**config.mk**
```make
export PLATFORM = ihp-sg13g2
export DESIGN_NAME = alu_seq_core
export DESIGN_NICKNAME = d
export VERILOG_FILES = /design/src/rtl/alu_seq_core.sv
export SDC_FILE = /design/constraint.sdc
export NUM_CORES = 1
export LEC_CHECK = 0
export BUFFER_PORTS_ARGS = -buffer_cell sg13g2_buf_2
export CAP_MARGIN = 30
export CORE_UTILIZATION = 50
export CTS_BUF_LIST = sg13g2_buf_16
export CTS_CLUSTER_SIZE = 6
export DETAILED_ROUTE_END_ITERATION = 10
export PLACE_DENSITY_LB_ADDON = 0.12
export SLEW_MARGIN = 20
export SYNTH_ARGS = -nofsm -noshare
export SYNTH_HDL_FRONTEND = slang
export SYNTH_SLANG_ARGS = --single-unit
export TNS_END_PERCENT = 100
```
**constraint.sdc**
```tcl
create_clock -name CLK -period 2.95 [get_ports CLK]
set_input_delay 0.59 -clock CLK [delete_from_list [all_inputs] [get_ports CLK]]
set_output_delay 0.59 -clock CLK [all_outputs]
set_load 0.02 [all_outputs]
```
**src/rtl/alu_seq_core.sv**
```systemverilog
// -----------------------------------------------------------------------------
// alu_seq_core
//
// Purpose:
//    This is the operand-consuming end of the ALU stimulus interface. In IDLE,
//    an Enable strobe captures two operands and an opcode. The core then runs
//    the operation and returns a registered result with a carry/borrow/overflow
//    flag.
//    - Logic ops, PASS, NOT, ADD, SUB and unused opcodes finish in one cycle.
//    - Shifts move one bit per cycle.
//    - MUL is a 16-step unsigned shift-and-add.
//    - Done pulses for one cycle when Results/CF update.
//    - Busy is high while an accepted operation is in flight.
//
// Ports:
//    CLK      in   1      single clock, rising edge
//    RST      in   1      synchronous active-low reset
//    Enable   in   1      operation request, sampled only in IDLE
//    Data_A   in   WIDTH  operand A
//    Data_B   in   WIDTH  operand B (B[3:0] is the shift count for shifts)
//    Opcode   in   4      operation select
//    Results  out  WIDTH  registered result, held until the next completion
//    CF       out  1      registered carry / borrow / overflow flag
//    Done     out  1      one-cycle completion pulse
//    Busy     out  1      operation in flight
//
// WIDTH is a parameter for readability only; the only supported value is 16.
// -----------------------------------------------------------------------------
module alu_seq_core #(
   parameter int WIDTH = 16
) (
   input  logic             CLK,
   input  logic             RST,
   input  logic             Enable,
   input  logic [WIDTH-1:0] Data_A,
   input  logic [WIDTH-1:0] Data_B,
   input  logic [3:0]       Opcode,
   output logic [WIDTH-1:0] Results,
   output logic             CF,
   output logic             Done,
   output logic             Busy
);

   // Shift counts and the MUL iteration counter both fit in log2(WIDTH) bits.
   localparam int                CNT_W    = $clog2(WIDTH);
   localparam logic [CNT_W-1:0]  CNT_ONE  = CNT_W'(1);
   localparam logic [CNT_W-1:0]  MUL_LAST = CNT_W'(WIDTH - 1);

   typedef enum logic [1:0] {
      S_IDLE,
      S_EXEC,
      S_ITER
   } state_e;

   // Encodings 4'hA..4'hF are not listed. They fall through to the
   // default case, which gives a zero result and a zero flag.
   typedef enum logic [3:0] {
      OP_PASS = 4'h0,
      OP_ADD  = 4'h1,
      OP_AND  = 4'h2,
      OP_OR   = 4'h3,
      OP_XOR  = 4'h4,
      OP_SUB  = 4'h5,
      OP_NOT  = 4'h6,
      OP_SHL  = 4'h7,
      OP_SHR  = 4'h8,
      OP_MUL  = 4'h9
   } op_e;

   // ---------------------------------------------------------------------------
   // State
   // ---------------------------------------------------------------------------
   state_e               state_q;

   // Operands and opcode latched at acceptance. Later input changes are not
   // seen by the operation.
   logic [WIDTH-1:0]     a_q;
   logic [WIDTH-1:0]     b_q;
   logic [3:0]           op_q;

   // Iterative datapath.
   logic [WIDTH-1:0]     sh_q;        // shift operand, moved one bit per cycle
   logic [2*WIDTH-1:0]   mcand_q;     // multiplicand, doubles every step
   logic [WIDTH-1:0]     mplier_q;    // multiplier, LSB selects the next add
   logic [2*WIDTH-1:0]   prod_q;      // partial product
   logic [CNT_W-1:0]     cnt_q;       // shift steps left, or MUL steps left - 1

   // Registered outputs.
   logic [WIDTH-1:0]     res_q;
   logic                 cf_q;
   logic                 done_q;
   logic                 busy_q;

   // ---------------------------------------------------------------------------
   // Next-value logic
   // ---------------------------------------------------------------------------
   logic [WIDTH:0]       sum_d;
   logic [WIDTH:0]       diff_d;
   logic [WIDTH-1:0]     exec_res_d;
   logic                 exec_cf_d;

   logic                 sh_left_d;
   logic [WIDTH-1:0]     sh_nx_d;
   logic                 sh_out_d;
   logic [2*WIDTH-1:0]   prod_d;

   logic                 iter_done_d;
   logic [WIDTH-1:0]     iter_res_d;
   logic                 iter_cf_d;

   logic                 accept_iter_d;

   // Single-cycle results, computed from the latched operands.
   always_comb begin
      // NOTE: every output of this block gets a default before the case so no
      // path leaves a signal unassigned, which would infer a latch.
      exec_res_d = '0;
      exec_cf_d  = 1'b0;

      sum_d  = {1'b0, a_q} + {1'b0, b_q};
      // A 17-bit subtract wraps when A < B. The MSB is then the unsigned borrow.
      diff_d = {1'b0, a_q} - {1'b0, b_q};

      case (op_q)
         OP_PASS: exec_res_d = a_q;
         OP_ADD: begin
            exec_res_d = sum_d[WIDTH-1:0];
            exec_cf_d  = sum_d[WIDTH];
         end
         OP_AND:  exec_res_d = a_q & b_q;
         OP_OR:   exec_res_d = a_q | b_q;
         OP_XOR:  exec_res_d = a_q ^ b_q;
         OP_SUB: begin
            exec_res_d = diff_d[WIDTH-1:0];
            exec_cf_d  = diff_d[WIDTH];
         end
         OP_NOT:  exec_res_d = ~a_q;
         default: begin
            exec_res_d = '0;
            exec_cf_d  = 1'b0;
         end
      endcase
   end

   // Iterative step and completion detection.
   always_comb begin
      sh_left_d = (op_q == OP_SHL);

      if (sh_left_d) begin
         sh_nx_d  = {sh_q[WIDTH-2:0], 1'b0};
         sh_out_d = sh_q[WIDTH-1];
      end else begin
         sh_nx_d  = {1'b0, sh_q[WIDTH-1:1]};
         sh_out_d = sh_q[0];
      end

      prod_d = prod_q + (mplier_q[0] ? mcand_q : '0);

      iter_done_d = 1'b0;
      iter_res_d  = '0;
      iter_cf_d   = 1'b0;

      if (op_q == OP_MUL) begin
         // The counter starts at WIDTH-1, so the step taken at count 0 is the
         // WIDTH-th and final add.
         iter_done_d = (cnt_q == '0);
         iter_res_d  = prod_d[WIDTH-1:0];
         iter_cf_d   = |prod_d[2*WIDTH-1:WIDTH];
      end else if (cnt_q == '0) begin
         // A zero-count shift still takes one cycle. It returns A unchanged
         // with no carry.
         iter_done_d = 1'b1;
         iter_res_d  = sh_q;
         iter_cf_d   = 1'b0;
      end else if (cnt_q == CNT_ONE) begin
         // Last shift step. CF is the bit shifted out on this step.
         iter_done_d = 1'b1;
         iter_res_d  = sh_nx_d;
         iter_cf_d   = sh_out_d;
      end
   end

   assign accept_iter_d = (Opcode == OP_SHL) || (Opcode == OP_SHR) ||
                          (Opcode == OP_MUL);

   // ---------------------------------------------------------------------------
   // Controller and registers
   // ---------------------------------------------------------------------------
   always_ff @(posedge CLK) begin
      if (!RST) begin
         // NOTE: all state is written with non-blocking assignments. Every
         // register then samples values from before the edge, whatever the
         // statement order.
         state_q  <= S_IDLE;
         a_q      <= '0;
         b_q      <= '0;
         op_q     <= '0;
         sh_q     <= '0;
         mcand_q  <= '0;
         mplier_q <= '0;
         prod_q   <= '0;
         cnt_q    <= '0;
         res_q    <= '0;
         cf_q     <= 1'b0;
         done_q   <= 1'b0;
         busy_q   <= 1'b0;
      end else begin
         // Done is a one-cycle pulse. It is set only in the completing branches.
         done_q <= 1'b0;

         case (state_q)
            S_IDLE: begin
               if (Enable) begin
                  a_q      <= Data_A;
                  b_q      <= Data_B;
                  op_q     <= Opcode;
                  sh_q     <= Data_A;
                  mcand_q  <= {{WIDTH{1'b0}}, Data_A};
                  mplier_q <= Data_B;
                  prod_q   <= '0;
                  busy_q   <= 1'b1;
                  if (accept_iter_d) begin
                     state_q <= S_ITER;
                     cnt_q   <= (Opcode == OP_MUL) ? MUL_LAST
                                                   : Data_B[CNT_W-1:0];
                  end else begin
                     state_q <= S_EXEC;
                  end
               end
            end

            S_EXEC: begin
               res_q   <= exec_res_d;
               cf_q    <= exec_cf_d;
               done_q  <= 1'b1;
               busy_q  <= 1'b0;
               state_q <= S_IDLE;
            end

            S_ITER: begin
               if (iter_done_d) begin
                  res_q   <= iter_res_d;
                  cf_q    <= iter_cf_d;
                  done_q  <= 1'b1;
                  busy_q  <= 1'b0;
                  state_q <= S_IDLE;
               end else begin
                  // Both iterative datapaths advance every cycle. Only the one
                  // selected by the latched opcode feeds the result.
                  cnt_q    <= cnt_q - CNT_ONE;
                  sh_q     <= sh_nx_d;
                  prod_q   <= prod_d;
                  mcand_q  <= mcand_q << 1;
                  mplier_q <= mplier_q >> 1;
               end
            end

            default: begin
               state_q <= S_IDLE;
               busy_q  <= 1'b0;
            end
         endcase
      end
   end

   assign Results = res_q;
   assign CF      = cf_q;
   assign Done    = done_q;
   assign Busy    = busy_q;

endmodule

```
**ihp-sg13g2_excerpts/config.mk**
```make
# Some lines of ihp-sg13g2/config.mk
# The design's config.mk overrides what is set with ?=.
export DONT_USE_CELLS += \
sg13g2_lgcp_1 \
sg13g2_sighold \
sg13g2_slgcp_1 \
sg13g2_dfrbp_2
export IO_PLACER_V ?= Metal2
export IO_PLACER_H ?= Metal3
export CORE_MARGIN ?= 17.5
export PLACE_DENSITY ?= 0.65
export MIN_ROUTING_LAYER    ?= Metal2
export MAX_ROUTING_LAYER    ?= Metal5
```
**ihp-sg13g2_excerpts/tech.lef**
```lef
# Some lines of ihp-sg13g2/lef/sg13g2_tech.lef
LAYER Metal2
  TYPE ROUTING ;
  DIRECTION VERTICAL ;
  PITCH 0.48 ;
  WIDTH 0.20 ;
END Metal2
LAYER Metal3
  TYPE ROUTING ;
  DIRECTION HORIZONTAL ;
  PITCH 0.42 ;
  WIDTH 0.20 ;
END Metal3
LAYER Metal4
  TYPE ROUTING ;
  DIRECTION VERTICAL ;
  PITCH 0.48 ;
  WIDTH 0.20 ;
END Metal4
LAYER Metal5
  TYPE ROUTING ;
  DIRECTION HORIZONTAL ;
  PITCH 0.42 ;
  WIDTH 0.20 ;
END Metal5
# Some lines of ihp-sg13g2/lef/sg13g2_stdcell.lef
SITE CoreSite
  CLASS CORE ;
  SIZE 0.48 BY 3.78 ;
END CoreSite
```
**ihp-sg13g2_excerpts/setRC.tcl**
```tcl
# Some lines of ihp-sg13g2/setRC.tcl
# Resistance in kohm and capacitance in pF, per um of wire. Final timing uses extracted values instead.
set_layer_rc -layer Metal2 -resistance 2.53519E-03 -capacitance 1.69121E-04
set_layer_rc -layer Metal3 -resistance 1.54329E-03 -capacitance 1.82832E-04
set_layer_rc -layer Metal4 -resistance 6.31424E-04 -capacitance 1.66454E-04
set_layer_rc -layer Metal5 -resistance 6.84051E-04 -capacitance 8.57431E-05
set_wire_rc -signal -resistance 2.07259E-03 -capacitance 1.73072E-04
set_wire_rc -clock -resistance 2.48603E-03 -capacitance 1.44812E-04
```
**ihp-sg13g2_excerpts/cells.lib**
```liberty
/* Excerpt of the cell library that the flow read, with its values unchanged. It holds, for a
   selection of cell families, the type with the most instances after synthesis (run 1). It also
   covers part of the worst setup path after synthesis (run 1). Some of that path's arcs have their
   delay table, in full. Where several tables fit an arc's edges, the slowest sets its delay; tables
   that set no delay on this path are left out. The other tables are samples, cut to their first
   index points. Other cells, attributes and tables are omitted. */
/* ihp-sg13g2/lib/sg13g2_stdcell_typ_1p20V_25C.lib */
library (sg13g2_stdcell_typ_1p20V_25C) {
  delay_model : table_lookup;
  capacitive_load_unit (1,pf);
  leakage_power_unit : "1pW";
  time_unit : "1ns";
  voltage_unit : "1V";
  input_threshold_pct_fall : 50;
  input_threshold_pct_rise : 50;
  nom_temperature : 25;
  nom_voltage : 1.2;
  output_threshold_pct_fall : 50;
  output_threshold_pct_rise : 50;
  slew_lower_threshold_pct_fall : 20;
  slew_lower_threshold_pct_rise : 20;
  slew_upper_threshold_pct_fall : 80;
  slew_upper_threshold_pct_rise : 80;
  operating_conditions (sg13g2_stdcell_typ_1p20V_25C) {
    process : 1;
    temperature : 25;
    voltage : 1.2;
  }
  power_lut_template (POWER_7x7ds1) {
    variable_1 : input_transition_time;
    variable_2 : total_output_net_capacitance;
  }
  lu_table_template (TIMING_DELAY_7x7ds1) {
    variable_1 : input_net_transition;
    variable_2 : total_output_net_capacitance;
  }
  cell (sg13g2_a21oi_1) {
    area : 9.072;
    cell_leakage_power : 114.477;
    pin (Y) {
      direction : "output";
      function : "!((A1*A2)+B1)";
      internal_power () {
        related_pin : "B1";
        rise_power (POWER_7x7ds1) {
          index_1 ("0.0186, 0.0966");
          index_2 ("0.001, 0.0234, 0.039");
          values ( \
            "0.00220478, 0.00264468, 0.0026041", \
            "0.00214634, 0.00240001, 0.00244723" \
          );
        }
      }
    }
    pin (A1) {
      direction : "input";
      capacitance : 0.00301392;
    }
    pin (A2) {
      direction : "input";
      capacitance : 0.00304949;
    }
    pin (B1) {
      direction : "input";
      capacitance : 0.00287829;
    }
  }
  cell (sg13g2_a221oi_1) {
    area : 14.5152;
    pin (Y) {
      direction : "output";
      function : "!((A1*A2)+(B1*B2)+C1)";
      timing () {
        related_pin : "A2";
        timing_sense : negative_unate;
        timing_type : combinational;
        when : "(A1 * !B1 * !B2 * !C1)";
        cell_fall (TIMING_DELAY_7x7ds1) {
          index_1 ("0.0186, 0.0966, 0.174, 0.3294, 0.6408, 1.263, 2.5074");
          index_2 ("0.001, 0.0234, 0.039, 0.0648, 0.108, 0.18, 0.3");
          values ( \
            "0.0552026, 0.155315, 0.220844, 0.327872, 0.505909, 0.801355, 1.29329", \
            "0.0883934, 0.192661, 0.25844, 0.365528, 0.543579, 0.839288, 1.33081", \
            "0.112074, 0.226075, 0.293782, 0.401708, 0.579876, 0.87565, 1.36818", \
            "0.147756, 0.282244, 0.356759, 0.470356, 0.651347, 0.947513, 1.43954", \
            "0.198737, 0.371859, 0.460826, 0.589753, 0.785599, 1.09101, 1.58485", \
            "0.266986, 0.505638, 0.619567, 0.780686, 1.01003, 1.34929, 1.86871", \
            "0.356952, 0.690319, 0.850505, 1.06355, 1.35743, 1.76887, 2.35952" \
          );
        }
      }
    }
    pin (A1) {
      direction : "input";
      capacitance : 0.00296655;
    }
    pin (A2) {
      direction : "input";
      capacitance : 0.00300247;
    }
    pin (B1) {
      direction : "input";
      capacitance : 0.00292453;
    }
    pin (B2) {
      direction : "input";
      capacitance : 0.00302059;
    }
    pin (C1) {
      direction : "input";
      capacitance : 0.0028559;
    }
  }
  cell (sg13g2_buf_1) {
    area : 7.2576;
    cell_leakage_power : 110.317;
    pin (X) {
      direction : "output";
      function : "A";
    }
    pin (A) {
      direction : "input";
      capacitance : 0.00226339;
    }
  }
  cell (sg13g2_buf_8) {
    area : 23.5872;
    pin (X) {
      direction : "output";
      function : "A";
      timing () {
        related_pin : "A";
        timing_sense : positive_unate;
        timing_type : combinational;
        cell_fall (TIMING_DELAY_7x7ds1) {
          index_1 ("0.0186, 0.0966, 0.174, 0.3294, 0.6408, 1.263, 2.5074");
          index_2 ("0.001, 0.1872, 0.312, 0.5184, 0.864, 1.44, 2.4");
          values ( \
            "0.0630408, 0.128584, 0.164302, 0.222447, 0.319423, 0.480942, 0.749679", \
            "0.100198, 0.166951, 0.202729, 0.260967, 0.357986, 0.519298, 0.787991", \
            "0.124937, 0.193854, 0.229647, 0.287936, 0.384826, 0.546217, 0.814808", \
            "0.160674, 0.234479, 0.270332, 0.328381, 0.425315, 0.58644, 0.855168", \
            "0.209615, 0.292884, 0.329405, 0.386781, 0.483137, 0.643491, 0.912004", \
            "0.270826, 0.368124, 0.405768, 0.465241, 0.5607, 0.720198, 0.98756", \
            "0.347584, 0.465706, 0.509064, 0.569767, 0.666411, 0.82741, 1.09411" \
          );
        }
      }
    }
    pin (A) {
      direction : "input";
      capacitance : 0.00856578;
    }
  }
  cell (sg13g2_nand2_1) {
    area : 7.2576;
    cell_leakage_power : 81.2456;
    pin (Y) {
      direction : "output";
      function : "!(A*B)";
      internal_power () {
        related_pin : "B";
        rise_power (POWER_7x7ds1) {
          index_1 ("0.0186, 0.0966, 0.174");
          index_2 ("0.001, 0.0234");
          values ( \
            "0.00191815, 0.00206323", \
            "0.00176814, 0.00192937", \
            "0.00188254, 0.00186873" \
          );
        }
      }
    }
    pin (A) {
      direction : "input";
      capacitance : 0.00288593;
    }
    pin (B) {
      direction : "input";
      capacitance : 0.00297812;
    }
  }
  cell (sg13g2_nor2_1) {
    area : 7.2576;
    cell_leakage_power : 82.9235;
    pin (Y) {
      direction : "output";
      function : "!(A+B)";
    }
    pin (A) {
      direction : "input";
      capacitance : 0.00304068;
    }
    pin (B) {
      direction : "input";
      capacitance : 0.00291906;
    }
  }
  cell (sg13g2_o21ai_1) {
    area : 9.072;
    cell_leakage_power : 126.64;
    pin (Y) {
      direction : "output";
      function : "!((A1+A2)*B1)";
    }
    pin (A1) {
      direction : "input";
      capacitance : 0.00337155;
    }
    pin (A2) {
      direction : "input";
      capacitance : 0.0033406;
    }
    pin (B1) {
      direction : "input";
      capacitance : 0.00320963;
    }
  }
}
```
Word-level counts from Yosys, hierarchy flattened

Index checks and enable logic that the tools add are counted.

Register bits: 157
Output and inout bits: 19

Muxes and demuxes: 44
Bitwise operators: 4
Equal/unequal tests: 18
Reductions and logical operators: 13
Add/subtract/negate cells: 4

Operators by type and width:

| kind                                                 | count |
|---|---|
| two-way mux 32 bit                                   | 5 |
| two-way mux 16 bit                                   | 9 |
| case mux 32 bit (2 select lines)                     | 2 |
| case mux 16 bit (7 select lines)                     | 1 |
| case mux 16 bit (2 select lines)                     | 3 |
| adder 32 bit                                         | 1 |
| equality test 4 x 3 -> 1 bit (second input constant) | 5 |
| adder 16 x 16 -> 17 bit                              | 1 |
| subtractor 16 x 16 -> 17 bit                         | 1 |
| bitwise AND 16 bit                                   | 1 |
| two-way mux 4 bit                                    | 4 |
| inverter 16 bit                                      | 1 |
| bitwise OR 16 bit                                    | 1 |
| OR reduction 16 bit                                  | 1 |
| XOR 16 bit                                           | 1 |
| equality test 4 bit (second input constant)          | 3 |
| two-way mux 1 bit                                    | 11 |
| equality test 4 x 1 -> 1 bit (second input constant) | 2 |
| equality test 4 x 2 -> 1 bit (second input constant) | 2 |
| logical NOT 4 bit                                    | 2 |
| != test 2 bit (second input constant)                | 4 |
| case mux 1 bit (2 select lines)                      | 4 |
| case mux 4 bit (2 select lines)                      | 1 |
| two-way mux 2 bit                                    | 3 |
| other kinds (10)                                     | 14 |

Depth between registers and ports, before layout

Gate-level depths: netlist (run 1).

Depth in word-level cells: 7
Gate-level depth with buffers: 21
Mapped depth without buffers: 17

Least setup slack after synthesis (run 1)

OpenSTA, ideal clock, no wires.

Path kind: flip-flop to flip-flop
From: register mcand_q[1]
To: register cf_q, in the netlist CF
Cell stages (with the launch flop): 21
Path buffers: 3
Arrival time: 2.564 ns
Required time: 2.812 ns
Slack: 0.248 ns
Library setup time: 0.138 ns
Cell sequence: dfrbpq_1 buf_8 or2_1 buf_4 a221oi_1 a21oi_1 a221oi_1 a221oi_1 o21ai_1 a221oi_1 buf_4 o21ai_1 nand4_1 a221oi_1 nand3_1 a21o_1 a21oi_2 a21oi_2 xnor2_1 nor2_1 a221oi_1

Longest elaborated chain between the ends: 6

Ends and longest elaborated chain:

| what                            | line | source |
|---|---|---|
| from (decl)                     | 83   | `logic [2*WIDTH-1:0] mcand_q;` |
| from (signal assigned)          | 218  | `mcand_q <= {{WIDTH{1'b0}}, Data_A};` |
| from (signal assigned)          | 253  | `mcand_q <= mcand_q << 1;` |
| two-way mux 32 bit              | 157  | `prod_d = prod_q + (mplier_q[0] ? mcand_q : '0);` |
| adder 32 bit                    | 157  |  |
| OR reduction 16 bit             | 168  | `iter_cf_d = \|prod_d[2*WIDTH-1:WIDTH];` |
| two-way mux 1 bit               | 163  | `if (op_q == OP_MUL) begin` |
| two-way mux 1 bit               | 241  | `if (iter_done_d) begin` |
| case mux 1 bit (2 select lines) | 211  | `case (state_q)` |
| to (signal assigned)            | 243  | `cf_q <= iter_cf_d;` |
| to (decl)                       | 90   | `logic cf_q;` |

No other way between the ends. The select of a mux whose other input is x is not followed.
A chain may end at the register's enable or synchronous reset.

Final worst setup path (run 1)

From: register mcand_q[2]
To: register res_q[13], in the netlist Results[13]

Longest elaborated chain between the ends: 5

Ends and longest elaborated chain:

| what                             | line | source |
|---|---|---|
| two-way mux 32 bit               | 157  |  |
| adder 32 bit                     | 157  |  |
| two-way mux 16 bit               | 163  |  |
| two-way mux 16 bit               | 241  |  |
| case mux 16 bit (2 select lines) | 211  |  |
| to (signal assigned)             | 233  | `res_q <= exec_res_d;` |
| to (signal assigned)             | 242  | `res_q <= iter_res_d;` |
| to (decl)                        | 89   | `logic [WIDTH-1:0] res_q;` |

No other way between the ends. The select of a mux whose other input is x is not followed.

Use of the excerpt's cells after synthesis (run 1)

Instances and area:

| cell type                     | count | area (µm²) |
|---|---|---|
| nand2_1                       | 251   | 1821.7 |
| buf_1                         | 217   | 1574.9 |
| a21oi_1                       | 188   | 1705.5 |
| o21ai_1                       | 182   | 1651.1 |
| nor2_1                        | 169   | 1226.5 |
| a221oi_1                      | 53    | 769.3 |
| buf_8                         | 1     | 23.6 |
| types not in the excerpt (25) | 736   | 13745.8 |
| all cells                     | 1797  | 22518.4 |

Slew, load and delay along the worst setup path after synthesis (run 1)

OpenSTA, ideal clock, no wires.

Path kind: flip-flop to flip-flop
Clock arrival at the launching flip-flop: 0.0000 ns

Arc by arc:

| cell type | arc      | edges        | input slew (ns) | load (pF) | cell delay (ns) |
|---|---|---|---|---|---|
| dfrbpq_1  | CLK -> Q | rise -> fall | 0.0000          | 0.0084    | 0.1635 |
| buf_8     | A -> X   | fall -> fall | 0.0358          | 0.0167    | 0.0768 |
| or2_1     | A -> X   | fall -> fall | 0.0225          | 0.0036    | 0.1015 |
| buf_4     | A -> X   | fall -> fall | 0.0301          | 0.0117    | 0.0754 |
| a221oi_1  | A1 -> Y  | fall -> rise | 0.0246          | 0.0059    | 0.1527 |
| a21oi_1   | B1 -> Y  | rise -> fall | 0.1428          | 0.0060    | 0.0709 |
| a221oi_1  | A1 -> Y  | fall -> rise | 0.0689          | 0.0090    | 0.1968 |
| a221oi_1  | A1 -> Y  | rise -> fall | 0.1804          | 0.0092    | 0.1574 |
| o21ai_1   | A2 -> Y  | fall -> rise | 0.1253          | 0.0093    | 0.1582 |
| a221oi_1  | A2 -> Y  | rise -> fall | 0.1388          | 0.0036    | 0.1138 |
| buf_4     | A -> X   | fall -> fall | 0.0812          | 0.0129    | 0.1008 |
| o21ai_1   | A1 -> Y  | fall -> rise | 0.0271          | 0.0031    | 0.0850 |
| nand4_1   | C -> Y   | rise -> fall | 0.0698          | 0.0117    | 0.1821 |
| a221oi_1  | B2 -> Y  | fall -> rise | 0.1658          | 0.0093    | 0.2314 |
| nand3_1   | C -> Y   | rise -> fall | 0.1917          | 0.0081    | 0.1511 |
| a21o_1    | A2 -> X  | fall -> fall | 0.1031          | 0.0109    | 0.1626 |
| a21oi_2   | A1 -> Y  | fall -> rise | 0.0510          | 0.0062    | 0.0686 |
| a21oi_2   | A2 -> Y  | rise -> fall | 0.0664          | 0.0051    | 0.0670 |
| xnor2_1   | B -> Y   | fall -> rise | 0.0413          | 0.0061    | 0.0861 |
| nor2_1    | B -> Y   | rise -> fall | 0.0847          | 0.0030    | 0.0464 |
| a221oi_1  | A1 -> Y  | fall -> rise | 0.0336          | 0.0014    | 0.1159 |

Arrival time: 2.5640 ns
Required time: 2.8120 ns
Slack: 0.2480 ns

==> flow_summary.yaml, run 1 <==
sta:
  timing.final.ws_setup_ns: -0.136
  setup_viol: 4
  rsz0062_at_grt: "yes"
  drv_fanout: 1
  fmax_ghz: 0.324
  relSlewSlack: 0.784
  period_minus_slack_ns: 3.09
  period_share: 1.05
  setup_tns_ns: -0.334
  slew_viol_final: 0
  fin_skew_ns: 0.00924
  tightestPinTransition_ns: 0.541
  finalHoldViolations: 0
critical_path:
  worstPathRequired_ns: 3.11
  crit_top_cell: "buf_1"
  r2r_end: "Results[13]"
  setup.worst_path.start: "mcand_q[2]"
  ff2ff_path_depth: 27
  max_stage_delay_ns: 0.21
  worstReg2RegStart: "mcand_q[2]"
  start_kind: "register"
  slowest_stage: "dfrbpq_2"
  path_class: "reg2reg"
  cp_max_fo: 6
  end_kind: "register"
  crit_path_end: "Results[13]"
  r2r_slack_ns: -0.14
  cp.arrival_ns: 3.24
grt:
  grt_overflow: 0
  grt_start_max_net_pins: 17
  grt_pass1_wl_mm: 80.9
  grt_pass1_vias: 12500
  antenna_found_initial: 0
  track_usage: 0.111
clock_tree:
  htree_levels: 5
  ctsRootBufferMaster: "buf_16"
  clk_latency_ns: 0.29
  cts_tree: "done"
  clockBufferDepth: 3
  cts.sinks: 157
  clk_pin_slew_ns: 0.02
  numCtsBuffers: 49
drt:
  drc: 0
  viasPerCell: 6.24
  drtIter0Drc: 1033
  wl_per_cell_um: 25.2
  wl_metal4_mm: 2.81
  wirelength_mm: 52.1
  antenna_left: 0
  wl_metal3_mm: 23.7
  vias: 12900
  wl_metal2_mm: 25.5
  dr.pass1.iters: 5
finish:
  layout-drive-gt1-share: 0.0693
  diodes: 0
  final_nets: 2101
  final_area_sq_mm: 0.0265
  finish.utilization: 0.601
  areaGrowthSynthToFinish_pct: 17.5
  fill_cells: 2433
logic_synthesis:
  yosys_register_bits: 157
  syn_avg_cell_area_sq_um: 12.5
  synth_cell_types: 32
  ys_seq_area_frac: 0.342
  netlist_area_sq_mm: 0.0225
  postSynthCellCount: 1797
  yosys_warnings: 1
job:
  drv_cap: 0
floorplan:
  core_sq_mm: 0.0440
  ios: 58
  die-area_sq_mm: 0.0611
  start_util: 0.512
  rows: 55
  die_h_um: 247
  tap_cells: 0
  die_w_um: 247
hold_path:
  whs_path_depth: 2
  hp-class: "reg2reg"
outcome:
  violations: "max-fanout violations, negative setup slack"
  status: "complete, but fails checks"
power_and_ir_drop:
  p_total_mw: 7.10
  irDropWorstVdd_uv: 6990
  p_leak_nw: 1230
  power.density_mw_per_mm2: 268
placed_design:
  hpwlAfterDp_mm: 40.1
  place.gp.congestion: 0.500
  dpl_cell_area_sq_mm: 0.0238
  port-buffer-count: 57
[layer usage]
metal,GRT usage,part of all wire
Metal2,0.270,0.49
Metal3,0.180,0.45
Metal4,0.00249,0.054
Metal5,0,0.0015
[cells in the mapped netlist]
master      n  area, sq um
and3_1      1         12.7
xnor2_1    66          958
buf_4       4         58.1
inv_1      55          299
tiehi       1         7.26
a21o_1     24          305
a21oi_2     5         72.6
nor4_1      7         76.2
nand2_1   251         1820
xor2_1     29          421
a22oi_1    50          542
nand4_1    11          120
or4_1       1         14.5
buf_8       1         23.6
dfrbpq_1  157         7690
nor2b_1    31          281
mux2_1     19          345
buf_2       8         72.6
nand2b_1   26          236
nor2_1    169         1230
a221oi_1   53          769
nor3_1     61          553
or3_1       4         50.8
buf_1     217         1570
and4_1      2         29.0
a21oi_1   188         1710
or2_1      16          145
o21ai_1   182         1650
and2_1     61          553
nand3_1    91          826
and3_2      1         12.7
nand3b_1    5         63.5
[cell type report]
class	instances	area (sq um)	share of cell area
clock inverter	3	16.3	0.000617
multi-input combinational	1354	12800	0.485
tie	157	1140	0.0431
inverter	55	299	0.0113
sequential	157	7700	0.291
clock buffer	49	2220	0.0840
timing repair buffer	288	2250	0.0849
[cells in the final DEF (no fill, tap or decap), drive strengths merged]
master  count
buf       337
nand2     251
a21oi     193
o21ai     182
nor2      169
tiehi     157
dfrbpq    157
nand3      91
xnor2      66
and2       61
nor3       61
inv        58
a221oi     53
a22oi      50
nor2b      31
xor2       29
nand2b     26
a21o       24
mux2       19
or2        16
nand4      11
nor4        7
nand3b      5
or3         4
and4        2
and3        2
or4         1
[worst min-delay path by stage]
stage	from	to	slack [ns]
floorplan	mplier_q[15]	mplier_q[15]	0.28
global placement	Results[13]	Results[13]	0.28
detailed placement	mcand_q[16]	mcand_q[16]	0.29
CTS	mcand_q[16]	mcand_q[16]	0.30
global route	mcand_q[16]	mcand_q[16]	0.31
finish	mcand_q[16]	mcand_q[16]	0.29
[worst max-delay path: cells and delay by family, from the launching register on]
family	cells	cell delay, ns
compound gates	7	0.84
xor+xnor	1	0.17
buf+inv	13	1.06
flops	1	0.21
simple gates	6	0.67
[kinds of logic after synthesis]
logic type / synth area share
DFF: 0.342
buffers and inverters: 0.0901
and+or+nand+nor: 0.267
AOI/OAI and AO/OA: 0.224
other: 0.000322
xor gates and xnor gates: 0.0612
muxes: 0.0153
[metrics by stage]
step                hold slack (ns)  worst slack (ns)  cells
finish                        0.292            -0.136   2063
global route                  0.307            -0.345   2063
CTS                           0.299           0.00871   2028
detailed placement            0.292           -0.0351   1963
global placement              0.284            0.0789   1963
floorplan                     0.282             0.248   1953
[state kept, by name (all words and copies together) (netlist names)]
signal	cells
prod_q	32
Results	16
op_q	4
b_q	16
CF	1
mplier_q	16
cnt_q	4
Busy	1
mcand_q	32
state_q	2
sh_q	16
a_q	16
Done	1
[power breakdown]
part           switching, mW  internal [mW]  total [mW]
combinational          0.439          0.239       0.679
sequential            0.0779           3.02        3.09
clock                  0.917           2.41        3.32
[timing repair]
| action | CTS | global route |
|---|---|---|
| setup buffers | 13 | 36 |
| hold buffers | 0 | 0 |
| gates resized for setup | 0 | 19 |
| setup endpoints to repair | 2 | 8 |
| pin swaps | 8 | 25 |
Power figures use the tool's default switching activity.
==> run 2, diff against run 1 <==
- clock period: 2.95 -> 2.9 ns (I/O delays scaled with it)
==> run 2 against run 1 <==
  * The flow still finishes with violations (max-fanout violations, negative setup slack)
  * Setup slack gained 0.068 ns
  * Final area is 0.25% lower
  * Routed wire length is 0.13% higher
  * Highest routed layer unchanged
  * Clock power rose by 2%
  * Non-clock buffer count is 4 lower
  * Global-route usage rose by 0.089 points
  * Sequential cell count is the same
  * Power grew 1.6%
==> flow_summary.yaml, run 2 (synthesized netlist as in run 1, its figures left out) <==
sta:
  period_minus_slack_ns: 2.97
  tightestPinTransition_ns: 0.548
  setup_tns_ns: -0.142
  fin_skew_ns: 0.00914
  slew_viol_final: 0
  hold_slack_ns: 0.296
  setup_viol: 3
  drv_fanout: 1
  period_share: 1.02
  rsz0062_at_grt: "yes"
  relSlewSlack: 0.782
  timing.final.ws_setup_ns: -0.0682
  finalHoldViolations: 0
  fmax_ghz: 0.337
drt:
  antenna_left: 0
  wl_metal4_mm: 2.58
  dr.pass1.iters: 5
  drc: 0
  wl_metal2_mm: 26.1
  viasPerCell: 6.29
  wirelength_mm: 52.1
  wl_per_cell_um: 25.3
  wl_metal3_mm: 23.5
  drtIter0Drc: 805
  vias: 13000
clock_tree:
  htree_levels: 5
  clk_latency_ns: 0.29
  numCtsBuffers: 49
  cts_tree: "done"
  clk_pin_slew_ns: 0.02
  ctsRootBufferMaster: "buf_16"
  cts.sinks: 157
  clockBufferDepth: 3
  postCtsHoldBufs: 0
floorplan:
  die-area_sq_mm: 0.0611
  die_w_um: 247
  die_h_um: 247
  start_util: 0.512
  rows: 55
  tap_cells: 0
  ios: 58
  core_sq_mm: 0.0440
critical_path:
  end_kind: "register"
  cp.arrival_ns: 3.13
  crit_family: "compound AO/OA/AOI/OAI gates"
  start_kind: "register"
  cp_max_fo: 6
  path_class: "reg2reg"
  slowest_stage: "a221oi_1"
  r2r_slack_ns: -0.07
  max_stage_delay_ns: 0.23
  worstPathRequired_ns: 3.06
  crit_top_cell: "buf_1"
  cp_num_buf_inv: 13
finish:
  largest_registers: "mcand_q (32), prod_q (32)"
  layout_common_cells: "nand2_1, buf_1, a21oi_1"
  layout_commonest_cell: "nand2_1"
  layout-drive-gt1-share: 0.0661
  areaGrowthSynthToFinish_pct: 17.2
  final_nets: 2097
  diodes: 0
  finish.utilization: 0.600
  fill_cells: 2466
grt:
  use_metal4: 0.000712
  busiest_layer: "Metal2"
  grt_overflow: 0
  track_usage: 0.112
  antenna_found_initial: 0
  grtUsagemetal3: 0.179
  metal2_usage: 0.277
  grt_start_max_net_pins: 17
  grt_pass1_wl_mm: 81.7
  grt_pass1_vias: 12500
power_and_ir_drop:
  seqPwrFrac: 0.436
  irDropWorstVdd_uv: 10900
  p_leak_nw: 1230
  p_clk_frac: 0.467
  internal_power_mw: 5.76
  swShare: 0.201
  p_comb_frac: 0.097
  power.density_mw_per_mm2: 273
  p_total_mw: 7.21
  p_sw_mw: 1.45
outcome:
  violations: "max-fanout violations, negative setup slack"
  status: "complete, but fails checks"
job:
  drv_cap: 0
placed_design:
  hpwlAfterDp_mm: 40.7
  port-buffer-count: 57
  dp_worst_setup_slack_ns: 0.0181
  place.gp.congestion: 0.498
hold_path:
  hp-class: "reg2reg"
==> run 2: cell types whose count changed in the layout (fill, tap and decap cells not counted), sizes merged <==
cell  change
buf       -4
==> run 2: worst register-to-register path, stage delays in order, from the launching register on <==
cell,delay (ns)
dfrbpq_2,0.20
and2_1,0.13
a21oi_2,0.12
a221oi_1,0.23
o21ai_1,0.17
a221oi_1,0.17
buf_2,0.13
buf_1,0.07
buf_1,0.07
buf_1,0.06
buf_1,0.06
buf_1,0.06
buf_1,0.08
buf_1,0.07
buf_1,0.07
buf_1,0.07
buf_1,0.06
buf_1,0.07
buf_1,0.08
o21ai_1,0.06
o21ai_1,0.11
a21oi_1,0.10
xnor2_1,0.17
nand2_1,0.10
nand3_1,0.07
nand3_1,0.18
a21oi_1,0.10
==> run 2: layout make-up <==
type	count	area [sq um]	area share
Tie cell	157	1140	0.0432
Clock inverter	3	16.3	0.000619
Clock buffer	49	2220	0.0842
Sequential cell	157	7700	0.292
Multi-Input combinational cell	1354	12800	0.486
Inverter	55	299	0.0113
Timing Repair Buffer	284	2190	0.0829
==> run 2: power groups by stage <==
stage,logic (mW),registers (mW),clock network [mW]
floorplan,0.513,3.12,0
global placement,0.668,3.16,0
detailed placement,0.678,3.16,0
CTS,0.683,3.14,3.38
global route,0.779,3.15,3.48
finish,0.700,3.14,3.37
==> run 2: what timing repair did <==
item                                    CTS  global route
pin swaps                                 3            27
gates resized for setup                   0            14
endpoints found under the setup margin    1            10
hold endpoints to repair                  0             0
setup buffers                             0            36
==> run 2: worst paths after layout <==
path                      end  cells past startpoint   startpoint
hold / removal    Results[13]                      2  Results[13]
setup / recovery  Results[13]                     26    prod_q[0]
setup reg to reg  Results[13]                     26    prod_q[0]
hold reg to reg   Results[13]                      2  Results[13]
==> run 2: layer usage <==
layer | share of wire | vias up
Metal3 | 0.45 | 447
Metal1 | - | 6558
Metal4 | 0.049 | 5
Metal2 | 0.50 | 5949
Metal5 | 0.00023 | -
==> run 2: stage by stage <==
stage,cell area [sq um],std cells
final,26400,2059
after global routing,26400,2059
after CTS,26100,2027
after detailed placement,23900,1975
after global placement,23900,1975
after floorplan,23700,1953
